[src/rtl/spi_master_slave_pair.sv]
// spi_master_slave_pair: mode-0 MSB-first SPI master (divided sclk) and oversampling SPI slave
// sharing one system clock; each engine moves one 8-bit frame per ss assertion.
module spi_master_slave_pair #(
  parameter int WIDTH = 8,
  parameter int SYNC_STAGES = 2
) (
  input  logic             clock,
  input  logic             reset,
  input  logic             m_start,
  input  logic             m_write_enable,
  input  logic [2:0]       m_clock_div,
  input  logic [WIDTH-1:0] m_data_tx,
  input  logic             m_miso,
  output logic             m_sclk,
  output logic             m_ss,
  output logic             m_mosi,
  output logic [WIDTH-1:0] m_data_rx,
  output logic             m_done,
  input  logic             s_sclk,
  input  logic             s_ss,
  input  logic             s_mosi,
  input  logic             s_write_enable,
  input  logic [WIDTH-1:0] s_data_tx,
  output logic             s_miso,
  output logic [WIDTH-1:0] s_data_rx,
  output logic             s_done
);
  typedef enum logic [2:0] {M_IDLE, M_SETUP, M_HIGH, M_LOW, M_FINISH} m_state_t;
  m_state_t m_state, m_next;
  logic start_d, m_we, h_last, start_edge, last_bit;
  logic [2:0] m_div, m_bits;
  logic [5:0] h_cnt;
  logic [6:0] half;
  logic [WIDTH-1:0] m_sr;
  assign start_edge = m_start & ~start_d;
  assign half = (m_div == 3'd0) ? 7'd1 : 7'd1 << (m_div - 3'd1);
  assign h_last = {1'b0, h_cnt} == half - 7'd1;
  assign last_bit = m_bits == 3'(WIDTH - 1);
  always_comb begin
    m_next = m_state;
    case (m_state)
      M_IDLE:         m_next = start_edge ? M_SETUP : M_IDLE;
      M_SETUP, M_LOW: m_next = h_last ? M_HIGH : m_state;
      M_HIGH:         m_next = !h_last ? M_HIGH : last_bit ? M_FINISH : M_LOW;
      default:        m_next = M_IDLE;
    endcase
  end
  // one shift register serves both directions: tx bits leave the top while miso enters the bottom
  always_ff @(posedge clock) begin
    if (reset) begin
      m_state   <= M_IDLE;
      start_d   <= 1'b0;
      m_we      <= 1'b0;
      m_div     <= 3'd0;
      m_bits    <= 3'd0;
      h_cnt     <= 6'd0;
      m_sr      <= '0;
      m_sclk    <= 1'b0;
      m_ss      <= 1'b1;
      m_mosi    <= 1'b0;
      m_data_rx <= '0;
      m_done    <= 1'b0;
    end else begin
      m_state <= m_next;
      start_d <= m_start;
      m_done  <= 1'b0;
      h_cnt   <= (m_next == m_state && m_state != M_IDLE) ? h_cnt + 6'd1 : 6'd0;
      if (m_state == M_IDLE && start_edge) begin
        m_sr   <= m_data_tx;
        m_we   <= m_write_enable;
        m_div  <= m_clock_div;
        m_bits <= 3'd0;
        m_ss   <= 1'b0;
        m_mosi <= ~m_write_enable & m_data_tx[WIDTH-1];
      end
      if ((m_state == M_SETUP || m_state == M_LOW) && h_last) begin
        m_sclk <= 1'b1;
        m_sr   <= {m_sr[WIDTH-2:0], m_miso};
      end
      if (m_state == M_HIGH && h_last) begin
        m_sclk <= 1'b0;
        m_bits <= m_bits + 3'd1;
        m_mosi <= last_bit ? 1'b0 : ~m_we & m_sr[WIDTH-1];
      end
      if (m_state == M_FINISH) begin
        m_ss   <= 1'b1;
        m_mosi <= 1'b0;
        m_done <= 1'b1;
        if (m_we) m_data_rx <= m_sr;
      end
    end
  end
  logic [SYNC_STAGES-1:0] sclk_q, ss_q, mosi_q;
  logic sclk_s, ss_s, mosi_s, sclk_d, ss_d, s_we;
  logic [3:0] s_cnt;
  logic [WIDTH-1:0] s_rx_sr, s_tx_sr, rx_next;
  assign sclk_s  = sclk_q[SYNC_STAGES-1];
  assign ss_s    = ss_q[SYNC_STAGES-1];
  assign mosi_s  = mosi_q[SYNC_STAGES-1];
  assign rx_next = {s_rx_sr[WIDTH-2:0], mosi_s};
  // mosi shares the sclk synchronizer depth so the sampled bit lines up with the detected rise
  always_ff @(posedge clock) begin
    if (reset) begin
      sclk_q    <= '0;
      ss_q      <= '1;
      mosi_q    <= '0;
      sclk_d    <= 1'b0;
      ss_d      <= 1'b1;
      s_we      <= 1'b0;
      s_cnt     <= 4'd0;
      s_rx_sr   <= '0;
      s_tx_sr   <= '0;
      s_miso    <= 1'b0;
      s_data_rx <= '0;
      s_done    <= 1'b0;
    end else begin
      sclk_q <= {sclk_q[SYNC_STAGES-2:0], s_sclk};
      ss_q   <= {ss_q[SYNC_STAGES-2:0], s_ss};
      mosi_q <= {mosi_q[SYNC_STAGES-2:0], s_mosi};
      sclk_d <= sclk_s;
      ss_d   <= ss_s;
      s_done <= 1'b0;
      if (ss_s) s_miso <= 1'b0;
      else if (ss_d) begin
        s_cnt   <= 4'd0;
        s_we    <= s_write_enable;
        s_tx_sr <= s_data_tx;
        s_miso  <= ~s_write_enable & s_data_tx[WIDTH-1];
      end else if (sclk_s && !sclk_d && s_cnt != 4'(WIDTH)) begin
        s_rx_sr <= rx_next;
        s_cnt   <= s_cnt + 4'd1;
        if (s_cnt == 4'(WIDTH - 1)) begin
          s_done <= 1'b1;
          if (s_we) s_data_rx <= rx_next;
        end
      end else if (!sclk_s && sclk_d && s_cnt != 4'(WIDTH)) begin
        s_tx_sr <= s_tx_sr << 1;
        s_miso  <= ~s_we & s_tx_sr[WIDTH-2];
      end
    end
  end
endmodule

[config.mk]
export PLATFORM = ihp-sg13g2
export DESIGN_NAME = spi_master_slave_pair
export DESIGN_NICKNAME = d
export VERILOG_FILES = /design/src/rtl/spi_master_slave_pair.sv
export SDC_FILE = /design/constraint.sdc
export NUM_CORES = 1
export LEC_CHECK = 0
export BUFFER_PORTS_ARGS = -buffer_cell sg13g2_buf_2
export CAP_MARGIN = 20
export CORE_AREA = 22 22 110 148
export DETAILED_ROUTE_END_ITERATION = 6
export DIE_AREA = 0 0 132 170
export PLACE_DENSITY = 0.86
export SYNTH_ARGS = -nofsm -noshare
export SYNTH_HDL_FRONTEND = slang
export SYNTH_SLANG_ARGS = --single-unit
[constraint.sdc]
create_clock -name clock -period 3.2 [get_ports clock]
set_input_delay 0.48 -clock clock [delete_from_list [all_inputs] [get_ports clock]]
set_output_delay 0.48 -clock clock [all_outputs]
set_load 0.02 [all_outputs]
Word-level counts from Yosys, hierarchy flattened
Cells that the tools add are included.
{ "classes": {"muxes": 23, "eq_ne": 10, "bitwise_logic": 14, "reduce_logical": 31, "n_shift": 1, "add_sub_neg": 5} }
{ "op_table": {"columns": ["op", "n"], "rows": [
  ["$mux 7", 4],
  ["$mux 8", 2],
  ["$mux 3", 5],
  ["$reduce_or 2->1", 5],
  ["$mux 1", 9],
  ["$not 1->1", 9],
  ["$pmux 3 s3", 1],
  ["$logic_and 1x1->1", 8],
  ["$mux 4", 2],
  ["$reduce_and 2->1", 4],
  ["$reduce_bool 2->1", 4],
  ["$eq 6x7->1", 1],
  ["$shl 1x3->7 const A", 1],
  ["$sub 7x1->7 const B", 1],
  ["$add 6x1->6 const B", 1],
  ["$eq 3x2->1 const B", 2],
  ["$eq 3x3->1 const B", 2],
  ["$logic_not 3->1", 2],
  ["$reduce_and 3->1", 2],
  ["$and 1x1->1", 5],
  ["$reduce_and 5->1", 1],
  ["$add 4x1->4 const B", 1],
  ["$eq 4x3->1 const B", 1],
  ["$ne 4x4->1 const B", 1],
  ["9 further kinds", 10]
]} }
{ "totals": {"input_bits": 28, "word_cells": 108, "out_inout_bits": 22, "reg_bits": 74} }

Longest topological paths before layout
{ "logic_depth": {"word_depth": 11, "depth_mapped": 8, "depth_no_buf": 6} }

Least setup slack after synthesis
Ideal clock, no wire load.
{ "synth_path": {"path_type": "flip-flop to flip-flop", "from": "register h_cnt[5]", "to": "register m_mosi", "stages_incl_launch_ff": 9, "n_path_buf": 2, "setup_ns": 0.139, "setup_slack_ns": 2.018, "period_less_slack_ns": 1.182, "arrival_ns": 1.043, "required_ns": 3.061, "cell_sequence": "dfrbpq_1 nand3b_1 nand3_1 a221oi_1 buf_2 and2_1 buf_8 nand4_1 a221oi_1"} }
{ "synth_between": {"elab_chain_cells": 3, "word_cells_on_any_way": 4, "classes_between": "eq/ne (1); mux (1); reduce/logical (2)"} }
{ "synth_rtl": {"columns": ["element", "line_no", "text"], "rows": [
  ["start, declared", "32", "logic [5:0] h_cnt;"],
  ["start signal, assigned", "67", "h_cnt <= (m_next == m_state && m_state != M_IDLE) ? h_cnt + 6'd1 : 6'd0;"],
  ["$eq 6x7->1 (*)", "37", "assign h_last = {1'b0, h_cnt} == half - 7'd1;"],
  ["$logic_and 1x1->1 (*)", "80", "if (m_state == M_HIGH && h_last) begin"],
  ["$mux 1 or $reduce_bool 2->1 (tied branches)", null, null],
  ["end signal, assigned", "74", "m_mosi <= ~m_write_enable & m_data_tx[WIDTH-1];"],
  ["end signal, assigned", "83", "m_mosi <= last_bit ? 1'b0 : ~m_we & m_sr[WIDTH-1];"],
  ["end, declared", "16", "output logic m_mosi,"]
]} }
Mark *: on every way between the ends. The rest lies on a longest branch, timed or not.
A chain may end at the register's enable or synchronous reset.

Worst setup path in the final report
Ends and elaborated chain as after synthesis.

==> results.json <==
{
  "violations": "fanout limit",
  "grt_pass1_wl_um": 18000,
  "dp.final_hpwl_um": 8610,
  "grt_max_degree": 17,
  "antenna_left": 0,
  "vias": 2978,
  "first_pass_iters": 4,
  "die-area_sq_mm": 0.0224,
  "yosys_warnings": 1,
  "overflow": 0,
  "ys_types": 29,
  "rsz0062_at_grt": "false",
  "remaining_drc_errors": 0,
  "clkTransAtPathRegs_ns": 0.03,
  "crit_fanout": 7,
  "n_antenna_cell": 0,
  "synth_most_common_cell": "dfrbpq_1",
  "max_slew_margin_pct": 80.2,
  "whs_path_depth": 1,
  "clock_latency_ns": 0.33,
  "coreArea_sq_mm": 0.0110,
  "fin_worst_skew_ns": 0.00354,
  "hold_ws_ns": 0.265,
  "first_iter_violations": 166,
  "postCtsHoldBufs": 0,
  "numCtsBuffers": 17,
  "die_h_um": 170,
  "clock-sinks": 74,
  "hold_path.class": "reg -> reg",
  "comb_power_share_pct": 10.5,
  "p_sw_share_pct": 18.7,
  "synthCells": 393,
  "status": "complete, but fails checks",
  "slew_violations": 0,
  "cts_max_level": 4,
  "power.internal_mw": 1.81,
  "avgRoutedWirePerCell_um": 20.6,
  "powerDensity_mw_per_mm2": 281,
  "clk_path_buf_depth": 2,
  "r2r_cells": 6,
  "finalCoreUtilization_pct": 72.2,
  "drive_above_1_share_pct": 12.6,
  "critPathRequiredTime_ns": 3.39,
  "synthesis.area_sq_mm": 0.00655,
  "viasPerCell": 5.54,
  "setup_viol": 0,
  "avgSynthCellArea_sq_um": 16.7,
  "seqPwrFrac_pct": 61.6,
  "ys_seq_area_share_pct": 55.4,
  "drv_fanout": 1,
  "taps": 0,
  "synth_common_cells": "74 x dfrbpq_1, 46 x a21oi_1, 41 x nand2_1, 41 x nor2_1, 24 x nor3_1",
  "setup_tns_ns": 0,
  "root_buffer": "buf_4",
  "area_growth_pct": 20.8,
  "start_util_pct": 59.7,
  "cts_setup_buffers": 0,
  "io_pins": 50,
  "cts_resized": 0,
  "io_buffers": 49,
  "placementRows": 33,
  "critical_path_class": "reg -> reg",
  "die_x_um": 132,
  "setup_slack_ns": 1.64,
  "track_usage_pct": 7.15,
  "synth_top_area_share_pct": 55.4,
  "cts_tree": "built",
  "synth_top_flop_cell": "dfrbpq_1",
  "p_leak_nw": 227,
  "max_cap_violations": 0,
  "synth_top_cell_by_area": "dfrbpq_1",
  "peakVddDrop_uv": 2590,
  "critPathCaptureType": "flip-flop",
  "worst_pin_slew_ns": 0.498,
  "power.switching_mw": 0.415,
  "fin_crit_sh_pct": 48.9,
  "max_freq_mhz": 639,
  "nNetsFinal": 562,
  "pwr-share-clk_pct": 27.9,
  "period_needed_ns": 1.56,
  "gp_congestion": 0.498,
  "start_kind": "flip-flop",
  "cp.arrival_ns": 1.75,
  "synth_area_leaders": "dfrbpq_1 55%, a21oi_1 6.4%, nand2_1 4.5%, nor2_1 4.5%, nor3_1 3.3%",
  "routed_wl_um": 11100,
  "grt_antenna_before_repair": 0,
  "grt_pass1_vias": 2937,
  "ys_ff_latch": 74,
  "hold_viol": 0,
  "dp_worst_setup_slack_ns": 1.65
}
power groups by stage:
stage               combinational [mW]  sequential [mW]  clock, mW
global placement                 0.222             1.38          0
floorplan                        0.177             1.37          0
global route                     0.262             1.37      0.666
finish                           0.233             1.37      0.619
detailed placement               0.229             1.38          0
CTS                              0.230             1.37      0.635
through the flow:
step | power (mW) | area [sq um] | instances
3_3_place_gp | 1.60 | 7480 | 515
5_1_grt | 2.30 | 7910 | 538
4_1_cts | 2.23 | 7910 | 538
6_report | 2.22 | 7910 | 538
2_1_floorplan | 1.55 | 7080 | 466
3_5_place_dp | 1.61 | 7480 | 515
flip-flops by register name, summed over array words and instances, names as in the netlist, 2 cells and up:
signal,cells
m_data_rx,8
m_sr,8
s_data_rx,8
s_rx_sr,7
s_tx_sr,7
h_cnt,6
s_cnt,4
m_bits,3
m_div,3
m_state,3
mosi_q,2
sclk_q,2
ss_q,2
cell type report:
| class | instances | area, sq um |
|---|---|---|
| clock inverter | 6 | 32.7 |
| multi-input combinational | 280 | 2630 |
| sequential | 74 | 3630 |
| inverter | 13 | 70.8 |
| clock buffer | 17 | 392 |
| timing repair buffer | 74 | 626 |
| tie | 74 | 537 |
| fill | 527 | 3050 |
worst paths after layout:
path              slack [ns]         to      start
hold / removal          0.26  mosi_q[1]  mosi_q[0]
setup / recovery        1.64     m_mosi   h_cnt[5]
hold reg to reg         0.26  mosi_q[1]  mosi_q[0]
setup reg to reg        1.64     m_mosi   h_cnt[5]
critical path: stages, from the launching register on:
cell,delay [ns]
dfrbpq_1,0.23
nand3b_1,0.10
nand3_1,0.08
a221oi_1,0.44
nand2_1,0.33
o21ai_1,0.17
a221oi_1,0.09
metal layers:
| layer | vias up | routed length [um] | track usage, % |
|---|---|---|---|
| Metal1 | 1619 | - | - |
| Metal2 | 1269 | 6520 | 21.1 |
| Metal3 | 90 | 4030 | 8.90 |
| Metal4 | 0 | 543 | 0.254 |
| Metal5 | - | 0 | 0 |
cell families after synthesis:
group	share of synthesized area, %
muxes	2.77
and+or+nand+nor	24.5
DFF	55.4
AOI/OAI and AO/OA	11.9
xor gates and xnor gates	0.887
other	0.111
buffers and inverters	4.41
layout by cell type (no fill, tap or decap), types with 15 or more instances in the layout:
cell	count
a21oi_1	46
and2_1	19
buf_1	25
buf_2	49
buf_8	16
dfrbpq_1	74
inv_1	19
nand2_1	41
nand3_1	15
nor2_1	41
nor2b_1	22
nor3_1	24
tiehi	74
(Power assumes the default switching activity.)
